`src/rtl/cwalk_fsm.sv`:
```
// Crosswalk sequencer: steps main-street lights and pedestrian lamps, driving an external
// 4-bit interval timer through pe/p/ce and advancing on its terminal count tc.
module cwalk_fsm (
  input  logic       clk,
  input  logic       reset,
  input  logic       tick,
  input  logic       walk_btn,
  input  logic       tc,
  output logic       pe,
  output logic [3:0] p,
  output logic       ce,
  output logic       mg,
  output logic       my,
  output logic       mr,
  output logic       walk,
  output logic       dw,
  output logic [2:0] state
);

  typedef enum logic [2:0] {
    S_INIT  = 3'd0,
    S_GRN   = 3'd1,
    S_YEL   = 3'd2,
    S_ARED  = 3'd3,
    S_WALK  = 3'd4,
    S_FLASH = 3'd5
  } state_t;

  // Presets are 16 - duration so the timer reaches tc on the Nth tick.
  localparam logic [3:0] P_GRN   = 4'd4;
  localparam logic [3:0] P_YEL   = 4'd13;
  localparam logic [3:0] P_ARED  = 4'd14;
  localparam logic [3:0] P_WALK  = 4'd10;
  localparam logic [3:0] P_FLASH = 4'd11;

  state_t state_q, state_d;
  logic   req_q;
  logic   green_done_q;
  logic   flash_q;

  always_comb begin
    state_d = state_q;
    pe      = 1'b0;
    p       = 4'd0;
    ce      = 1'b0;
    case (state_q)
      S_INIT: begin
        pe      = 1'b1;
        p       = P_GRN;
        state_d = S_GRN;
      end
      S_GRN: begin
        // Once green has run its minimum, the timer is parked until a request arrives.
        ce = tick & ~green_done_q;
        if ((tc | green_done_q) & req_q) begin
          pe      = 1'b1;
          p       = P_YEL;
          state_d = S_YEL;
        end
      end
      S_YEL: begin
        ce = tick;
        if (tc) begin
          pe      = 1'b1;
          p       = P_ARED;
          state_d = S_ARED;
        end
      end
      S_ARED: begin
        ce = tick;
        if (tc) begin
          pe      = 1'b1;
          p       = P_WALK;
          state_d = S_WALK;
        end
      end
      S_WALK: begin
        ce = tick;
        if (tc) begin
          pe      = 1'b1;
          p       = P_FLASH;
          state_d = S_FLASH;
        end
      end
      S_FLASH: begin
        ce = tick;
        if (tc) begin
          pe      = 1'b1;
          p       = P_GRN;
          state_d = S_GRN;
        end
      end
      default: begin
        pe      = 1'b1;
        p       = P_GRN;
        state_d = S_INIT;
      end
    endcase
  end

  always_ff @(posedge clk) begin
    if (reset) begin
      state_q      <= S_INIT;
      req_q        <= 1'b0;
      green_done_q <= 1'b0;
      flash_q      <= 1'b0;
    end else begin
      state_q <= state_d;

      // The request is consumed as the walk phase starts; presses during WALK are dropped.
      if (state_q == S_ARED && tc)
        req_q <= 1'b0;
      else if (walk_btn && state_q != S_WALK)
        req_q <= 1'b1;

      if (state_q != S_GRN || pe)
        green_done_q <= 1'b0;
      else if (tc && !req_q)
        green_done_q <= 1'b1;

      if (state_q == S_WALK && tc)
        flash_q <= 1'b1;
      else if (state_q == S_FLASH && tick)
        flash_q <= ~flash_q;
    end
  end

  always_comb begin
    mg   = 1'b0;
    my   = 1'b0;
    mr   = 1'b0;
    walk = 1'b0;
    dw   = 1'b1;
    case (state_q)
      S_GRN:   mg = 1'b1;
      S_YEL:   my = 1'b1;
      S_WALK: begin
        mr   = 1'b1;
        walk = 1'b1;
        dw   = 1'b0;
      end
      S_FLASH: begin
        mr = 1'b1;
        dw = flash_q;
      end
      default: mr = 1'b1;
    endcase
  end

  assign state = state_q;

endmodule

```
`config.mk`:
```
export PLATFORM = asap7
export DESIGN_NAME = cwalk_fsm
export DESIGN_NICKNAME = d
export VERILOG_FILES = /design/src/rtl/cwalk_fsm.sv
export SDC_FILE = /design/constraint.sdc
export NUM_CORES = 1
export LEC_CHECK = 0
export ABC_AREA = 1
export BUFFER_PORTS_ARGS = -buffer_cell BUFx2_ASAP7_75t_R
export CAP_MARGIN = 25
export CORE_MARGIN = 1
export CORE_UTILIZATION = 40
export CORNER = BC
export DETAILED_ROUTE_END_ITERATION = 10
export GPL_TIMING_DRIVEN = 0
export MAX_ROUTING_LAYER = M5
export PLACE_DENSITY = 0.66
export SYNTH_ARGS = -nofsm -noshare
export SYNTH_HDL_FRONTEND = slang
export SYNTH_SLANG_ARGS = --single-unit
```
`constraint.sdc`:
```
# times in ps, capacitances in fF
create_clock -name clk -period 196 [get_ports clk]
set_input_delay 19.6 -clock clk [delete_from_list [all_inputs] [get_ports clk]]
set_output_delay 19.6 -clock clk [all_outputs]
set_load 1 [all_outputs]
```
==> flow_summary.json, run 1 <==
{
  "crit_required_ps": 176,
  "initialDrtViolationCount": 10,
  "max_slew_margin": 0.8616,
  "p_leak_nw": 8.180,
  "yosysSeqAreaShare": 0.2400,
  "num_antenna_cells": 0,
  "critical_path_class": "flop to output port",
  "rows": 15,
  "final_cell_count_no_fill": 129,
  "rsz0062_at_grt": "yes",
  "drive_above_1_share": 0.5455,
  "seq_area_um2": 1.779,
  "clockBufferDepth": 2,
  "chipWidth_um": 6.269,
  "multi_input_comb_area_um2": 4.928,
  "grt_pass1_vias": 607,
  "synth_area_per_cell_um2": 0.1157,
  "syn_nets": 68,
  "crit_path_end_kind": "output port",
  "fin_nets": 106,
  "netlist_instances": 63,
  "place_area_um2": 9.404,
  "p_sw_w": 0.0002085,
  "p_sw_frac": 0.4296,
  "dr_wl_m4_um": 13,
  "place.gp.congestion": 0.5440,
  "wl_um": 155,
  "dp_cells": 110,
  "core_um2": 17.06,
  "grt-ovfl-total": 0,
  "grt_max_degree": 7,
  "tightest_slew_ps": 44.30,
  "finalSetupViolCount": 0,
  "synthDistinctLibCells": 17,
  "postCtsHoldBufs": 0,
  "min_path_type": "primary input to flop",
  "cts_buffers": 3,
  "utilization": 0.6675,
  "area_growth_pct": 56.20,
  "yosysWarningCount": 1,
  "wl_m2_um": 61,
  "maxSlewViolCount": 0,
  "drt-pass1-iter-count": 2,
  "grt_usage": 0.06689,
  "cts_root_buffer": "BUFx2",
  "hold_depth": 2,
  "highest_layer": "M5",
  "finalHoldViolCount": 0,
  "clock_sinks": 6,
  "status": "completed",
  "min_period_over_period": 0.9998,
  "vias_per_cell": 5.039,
  "layout_commonest_cell": "BUFx2",
  "drcViolationCount": 0,
  "vias": 650,
  "start_util": 0.4273,
  "die_y_um": 6.269,
  "cp-start-kind": "flop",
  "comb_power_share": 0.739,
  "wl_per_cell_um": 1.202,
  "postRouteAntennaNets": 0,
  "grt_pass1_wl_um": 243,
  "yosysTopAreaCell": "DFFHQNx1",
  "irDropWorstVdd_uv": 7491,
  "p_clk_frac": 0.079,
  "period_needed_ps": 196.0,
  "clkLatencyLatePin_ps": 26,
  "synth-seq-cells": 6,
  "design_area_um2": 11.39,
  "worstPathArrival_ps": 176,
  "skew_ps": 0.9416,
  "io_pins": 19,
  "path_max_fanout": 4,
  "cts_tree": "built",
  "die_area_um2": 39.30,
  "htree_levels": 1,
  "maxCapViolCount": 0,
  "p_int_w": 0.0002768,
  "path_clk_slew_ps": 10,
  "fin_setup_tns_ps": 0,
  "pwr-share-seq": 0.182,
  "fmax_mhz": 5103,
  "r2r_cells": 8,
  "synth_top_area_frac": 0.2400,
  "syn_area_um2": 7.290,
  "n_fill_cell": 100,
  "cellPowerDensity_nw_per_um2": 42620,
  "wl_m3_um": 71,
  "final_cell_mix": "18 x BUFx2, 17 x BUFx3, 10 x NAND2x1",
  "hpwl_um": 116.4,
  "whs_ps": 7.304,
  "synthTopCellsByArea": "DFFHQNx1 24%, AOI21x1 14%, NAND2x1 14%",
  "io_buffers": 17
}
==> registers in the layout, summed over array words and instances, names as in the netlist <==
signal	cells
green_done_q	1
req_q	1
flash_q	1
state	3
==> path summary, 6_finish.rpt <==
path	startpoint	endpoint	slack, ps
setup / recovery	state[1]	ce	0.04
hold / removal	reset	flash_q	7
setup reg to reg	state[1]	state[1]	30
hold reg to reg	req_q	req_q	40
==> critical path, stage by stage (launching register included) <==
cell and delay (ps):
DFFHQNx2 54, BUFx6f 19, NAND2x2 13, BUFx3 16, NAND2x1 5, AO21x1 15
AND2x2 14, BUFx3 12
==> synthesized netlist by cell type (all sizes together) <==
cell / number
NAND3: 1
AND2: 1
BUF: 2
AO21: 7
AND3: 3
OAI21: 3
DFFHQN: 6
NAND2: 13
INV: 10
AOI21: 9
NOR2: 8
==> final cells by class <==
type | instances | share of cell area
plain buffers | 2 | 0.01921
multi-input cells | 45 | 0.4328
flip-flops and latches | 6 | 0.1562
clock buffers | 3 | 0.01921
repair buffers | 33 | 0.2458
inverters | 10 | 0.04994
well taps | 30 | 0.07682
==> per-stage QoR <==
stage                     power [W]  worst slack (ps)
final                     0.0004854           0.03948
after global routing      0.0005023            -4.643
after CTS                 0.0004043            -4.956
after detailed placement  0.0003493             9.951
after global placement    0.0003490             10.61
after floorplan           0.0002816             28.83
==> power groups by stage <==
stage	clock network [W]	registers, W	logic, W
2_1_floorplan	0	0.0000871	0.000195
3_3_place_gp	0	0.0000877	0.000261
3_5_place_dp	0	0.0000878	0.000261
4_1_cts	0.0000382	0.0000887	0.000277
5_1_grt	0.0000402	0.0000889	0.000373
6_report	0.0000381	0.0000884	0.000359
==> layer usage <==
metal / vias up / track usage
M2: 325 / 0.1150
M5: 0 / 0.02350
M7: - / -
M4: 16 / 0.02752
M1: 271 / -
M3: 38 / 0.08867
M6: 0 / -
==> what timing repair did <==
item | 4_1_cts | 5_1_grt
setup buffers | 4 | 12
setup endpoints to repair | 5 | 4
pin swaps | 4 | 5
resized for setup | 5 | 3
==> cell families after synthesis <==
family | synth area share
compound gates | 0.2780
buf+inv | 0.1080
flops | 0.2400
simple gates | 0.3740
No activity file was read; power rests on OpenSTA's default activity.
==> inputs of run 2 (changes only) <==
--- a/config.mk
+++ b/config.mk
@@ -7,3 +7,3 @@
 export LEC_CHECK = 0
-export ABC_AREA = 1
+export ABC_AREA = 0
 export BUFFER_PORTS_ARGS = -buffer_cell BUFx2_ASAP7_75t_R
==> constraint.sdc (replaced) <==
# times in ps, capacitances in fF
create_clock -name clk -period 196 [get_ports clk]
set_input_delay 9.8 -clock clk [delete_from_list [all_inputs] [get_ports clk]]
set_output_delay 9.8 -clock clk [all_outputs]
set_load 1 [all_outputs]
==> flow_summary.json, run 2 <==
{
  "cp-start-kind": "flop",
  "die_y_um": 6.277,
  "cts_tree": "built",
  "netlist_instances": 63,
  "cts_root_buffer": "BUFx2",
  "largest_register_ffs": 3,
  "cellPowerDensity_nw_per_um2": 45090,
  "pre_cts_ws_ps": 29.55,
  "maxCapViolCount": 0,
  "cpMaxStageDelayCell": "DFFHQNx2",
  "critPathLaunch": "state[2]",
  "initialDrtViolationCount": 21,
  "rsz0062_at_grt": "no",
  "wl_per_cell_um": 1.379,
  "async_flop_share": 0,
  "worst_slack_ps": 11.55,
  "chipWidth_um": 6.277,
  "wl_m2_um": 74,
  "path_max_fanout": 10,
  "crit_required_ps": 186,
  "yosysTopAreaCell": "DFFHQNx1",
  "clkLatencyLatePin_ps": 27,
  "synth_common_cells": "8 x AND2x2, 6 x DFFHQNx1, 6 x INVx1",
  "start_util": 0.4290,
  "synthTopCellsByArea": "DFFHQNx1 24%, AND2x2 9.6%, AND3x1 6.0%",
  "syn_area_um2": 7.319,
  "tightest_slew_ps": 46.73,
  "cp_slowest_stage_delay_ps": 43,
  "rrSetupSlack_ps": 41,
  "min_from": "reset",
  "grt_pass1_wl_um": 271,
  "drt-pass1-iter-count": 2,
  "io_pins": 19,
  "status": "completed",
  "fin_nets": 93,
  "syn_nets": 68,
  "rows": 15,
  "fmax_mhz": 5421,
  "final_cell_mix": "23 x BUFx2, 8 x AND2x2, 6 x INVx1",
  "synth-seq-cells": 6,
  "yosysSeqAreaShare": 0.2390,
  "num_antenna_cells": 0,
  "finalHoldViolCount": 0,
  "yosysWarningCount": 1,
  "grt_pass1_vias": 607,
  "vias_per_cell": 5.517,
  "synth_area_per_cell_um2": 0.1162,
  "dr_wl_m4_um": 9,
  "period_needed_ps": 184.5,
  "io_buffers": 18,
  "wl_um": 160,
  "fin_setup_tns_ps": 0,
  "crit_path_cell_trace": "BUFx3 -> AND3x1 -> BUFx3 -> AO32x1 -> AND2x2 -> BUFx2",
  "area_growth_pct": 35.26,
  "worstPathArrival_ps": 175,
  "synth.most_common_cell": "AND2x2",
  "wl_m3_um": 68,
  "layout_commonest_cell": "BUFx2",
  "synthDistinctLibCells": 27,
  "drive_above_1_share": 0.5698,
  "clockBufferDepth": 2,
  "min_period_over_period": 0.9411,
  "clock_sinks": 6,
  "vias": 640,
  "synth_top_area_frac": 0.2390,
  "critical_path_class": "flop to output port",
  "max_slew_margin": 0.8540,
  "irDropWorstVdd_uv": 12020,
  "cts_buffers": 3,
  "drcViolationCount": 0,
  "grt_usage": 0.06868,
  "hpwl_um": 121.8,
  "postRouteAntennaNets": 0,
  "regToRegStartpoint": "state[0]",
  "maxSlewViolCount": 0,
  "skew_ps": 0.9852,
  "crit_top_cell": "BUFx3",
  "p_leak_nw": 6.368,
  "finalSetupViolCount": 0,
  "synth_flop_cell": "DFFHQNx1",
  "die_area_um2": 39.40,
  "grt_max_degree": 11,
  "core_um2": 17.06,
  "min_path_type": "primary input to flop",
  "grt-ovfl-total": 0,
  "path_clk_slew_ps": 10,
  "crit_path_end_kind": "output port",
  "htree_levels": 1,
  "place.gp.congestion": 0.5169
}
-- run 2: stage by stage --
stage                     total power [W]  std cells    util  hold WS (ps)  instance area [µm²]
after floorplan                 0.0003260         63       -         6.482                7.319
after global routing            0.0004641        116  0.5803         3.972                9.900
after CTS                       0.0004422        115  0.5752         4.297                9.812
final                           0.0004464        116  0.5803         4.541                9.900
after detailed placement        0.0004010        111  0.5573         20.22                9.506
after global placement          0.0004017        111  0.5573         19.72                9.506
-- run 2: final cells by class --
cell class              count  area (µm²)
multi-input cells          43       4.549
plain buffers               4      0.3937
flip-flops and latches      6       1.764
well taps                  30      0.8748
clock buffers               3      0.2187
repair buffers             20       1.473
inverters                  10      0.6269
fillers                   107       7.159
-- run 2: logic make-up (layout without fill, tap and decap cells) --
family,count (synthesis),after routing,synth area share
simple gates,22,22,0.2689
compound gates,20,20,0.3307
buf+inv,14,37,0.1394
flops,6,6,0.2390
xor+xnor,1,1,0.02191
-- run 2: routing by layer --
metal	GRT usage	part of all wire	vias to the layer above
M4	0.01856	0.056	8
M3	0.08589	0.43	45
M6	-	0	0
M2	0.1299	0.46	320
M1	-	-	267
M7	-	0	-
M5	0.02740	0.044	0
-- run 2: power by group --
group | internal [W] | switching, W
Combinational | 0.000171 | 0.000146
Sequential | 0.0000738 | 0.0000161
Clock | 0.0000204 | 0.0000192
-- run 2: critical path: cells and delay by family (launching register included) --
family	cells	cell delay [ps]
compound gates	1	19
buf+inv	3	50
flops	1	43
simple gates	2	35
-- run 2: final timing paths --
kind,end,cells past startpoint
worst max register to register,state[1],4
worst max-delay path,p[0],6
worst min register to register,green_done_q,1
worst min-delay path,state[2],3
-- run 2: timing repair --
item / 4_1_cts / 5_1_grt
endpoints found under the hold margin: 1 / 0
setup endpoints to repair: 1 / 1
hold buffers: 1 / 0
resized for setup: 1 / 0
pin swaps: 0 / 0
setup buffers: 0 / 1
==> inputs of run 3 (changes only) <==
Settings changed: ABC_AREA 0 to default, CELL_PAD_IN_SITES_DETAIL_PLACEMENT from default to 2, CELL_PAD_IN_SITES_GLOBAL_PLACEMENT from default to 2, CORE_MARGIN 1 to 2, CORE_UTILIZATION 40 to 29, PLACE_DENSITY 0.66 to default, PLACE_DENSITY_LB_ADDON from default to 0.1.
==> flow_summary.json, run 3 (synthesis gave the netlist of run 2 again) <==
{
  "irDropWorstVdd_uv": 11780,
  "rows": 18,
  "crit_path_cell_trace": "BUFx2 -> OA211x2 -> AOI21x1 -> AND2x2 -> BUFx2",
  "postRouteAntennaNets": 0,
  "worstPathArrival_ps": 174,
  "final_cell_mix": "23 x BUFx2, 8 x AND2x2, 6 x INVx1",
  "dp_cells": 117,
  "wl_um": 203,
  "path_clk_slew_ps": 10,
  "fin_setup_tns_ps": 0,
  "num_antenna_cells": 0,
  "area_growth_pct": 38.85,
  "clockBufferDepth": 2,
  "drive_above_1_share": 0.5747,
  "final_cell_count_no_fill": 123,
  "drt-pass1-iter-count": 2,
  "crit_required_ps": 186,
  "critical_path_class": "flop to output port",
  "min_path_type": "primary input to flop",
  "crit_path_end_kind": "output port",
  "dr_wl_m4_um": 19,
  "crit_buf_inv": 2,
  "rsz0062_at_grt": "no",
  "fin_nets": 94,
  "fmax_mhz": 5451,
  "grt_pass1_wl_um": 314,
  "crit_top_cell": "BUFx2",
  "wl_m3_um": 87,
  "maxSlewViolCount": 0,
  "grt_max_degree": 11,
  "finalHoldViolCount": 0,
  "skew_ps": 1.164,
  "p_leak_nw": 6.491,
  "period_needed_ps": 183.5,
  "cp-start-kind": "flop",
  "cpMaxStageDelayCell": "DFFHQNx1",
  "n_fill_cell": 184,
  "chipWidth_um": 9.023,
  "io_buffers": 18,
  "wl_m2_um": 80,
  "cts_buffers": 3,
  "drcViolationCount": 0,
  "design_area_um2": 10.16,
  "grt_usage": 0.04165,
  "min_period_over_period": 0.9360,
  "die_y_um": 9.023,
  "cts_tree": "built",
  "largest_register_ffs": 3,
  "hpwl_um": 164.9,
  "grt-ovfl-total": 0,
  "vias_per_cell": 5.333,
  "initialDrtViolationCount": 15,
  "place_area_um2": 9.681,
  "start_util": 0.3031,
  "htree_levels": 1,
  "max_slew_margin": 0.8595,
  "tightest_slew_ps": 44.97,
  "path_max_fanout": 10,
  "die_area_um2": 81.41,
  "core_um2": 24.14,
  "cts_root_buffer": "BUFx2",
  "cpLargestDelayFamily": "flip-flops",
  "maxCapViolCount": 0,
  "total_power_w": 0.0004546,
  "layout_commonest_cell": "BUFx2",
  "vias": 656,
  "io_pins": 19,
  "clkLatencyLatePin_ps": 27,
  "finalSetupViolCount": 0,
  "grt_pass1_vias": 662,
  "status": "completed",
  "cp_slowest_stage_delay_ps": 47,
  "clock_sinks": 6,
  "cellPowerDensity_nw_per_um2": 44730,
  "wl_per_cell_um": 1.650,
  "place.gp.congestion": 0.5263
}
run 3: final timing paths:
check / start / endpoint / slack, ps / cells past startpoint
max reg2reg: state[0] / state[1] / 41 / 4
max: state[0] / p[2] / 13 / 5
min: reset / state[2] / 4 / 3
min reg2reg: req_q / green_done_q / 52 / 1
run 3: what timing repair did:
| item | 4_1_cts | 5_1_grt |
|---|---|---|
| hold buffers | 1 | 0 |
| setup endpoints to repair | 1 | 1 |
| hold endpoints to repair | 1 | 0 |
| setup buffers | 0 | 2 |
| gates resized for setup | 1 | 0 |
| pin swaps | 0 | 0 |
run 3: report_power, final:
group	switching [W]	total (W)	leakage, nW	internal [W]
sequential	0.0000152	0.0000891	1.01	0.0000739
combinational	0.000151	0.000327	5.35	0.000176
clock	0.0000182	0.0000386	0.130	0.0000204
total	0.000185	0.000455	6.49	0.000270
run 3: worst reg2reg max path, stage delays in order (launching register included):
cell	delay, ps
DFFHQNx1	48
BUFx2	31
XOR2x2	32
AND3x1	17
AO32x2	21
run 3: layout make-up:
| cell class | instances | area, µm² | area share |
|---|---|---|---|
| clock buffer | 3 | 0.2187 | 0.02152 |
| buffer | 4 | 0.3937 | 0.03874 |
| inverter | 10 | 0.6269 | 0.06169 |
| sequential | 6 | 1.764 | 0.1736 |
| multi-input combinational | 43 | 4.549 | 0.4476 |
| tap | 36 | 1.050 | 0.1033 |
| timing repair buffer | 21 | 1.560 | 0.1535 |
run 3: per-layer routing:
layer,part of all wire,track usage,vias to the layer above
M2,0.39,0.06339,347
M4,0.094,0.01899,14
M6,0,-,0
M5,0.074,0.02081,0
M1,-,-,269
M7,0,-,-
M3,0.43,0.05538,26
run 3: through the flow:
step | worst slack [ps] | hold WS (ps) | utilization
final | 12.55 | 4.447 | 0.4209
after global routing | 5.187 | 3.331 | 0.4209
after CTS | 1.875 | 3.670 | 0.4136
after detailed placement | 28.40 | 20.04 | 0.4010
after global placement | 28.54 | 19.53 | 0.4010
after floorplan | 43.38 | 6.482 | -
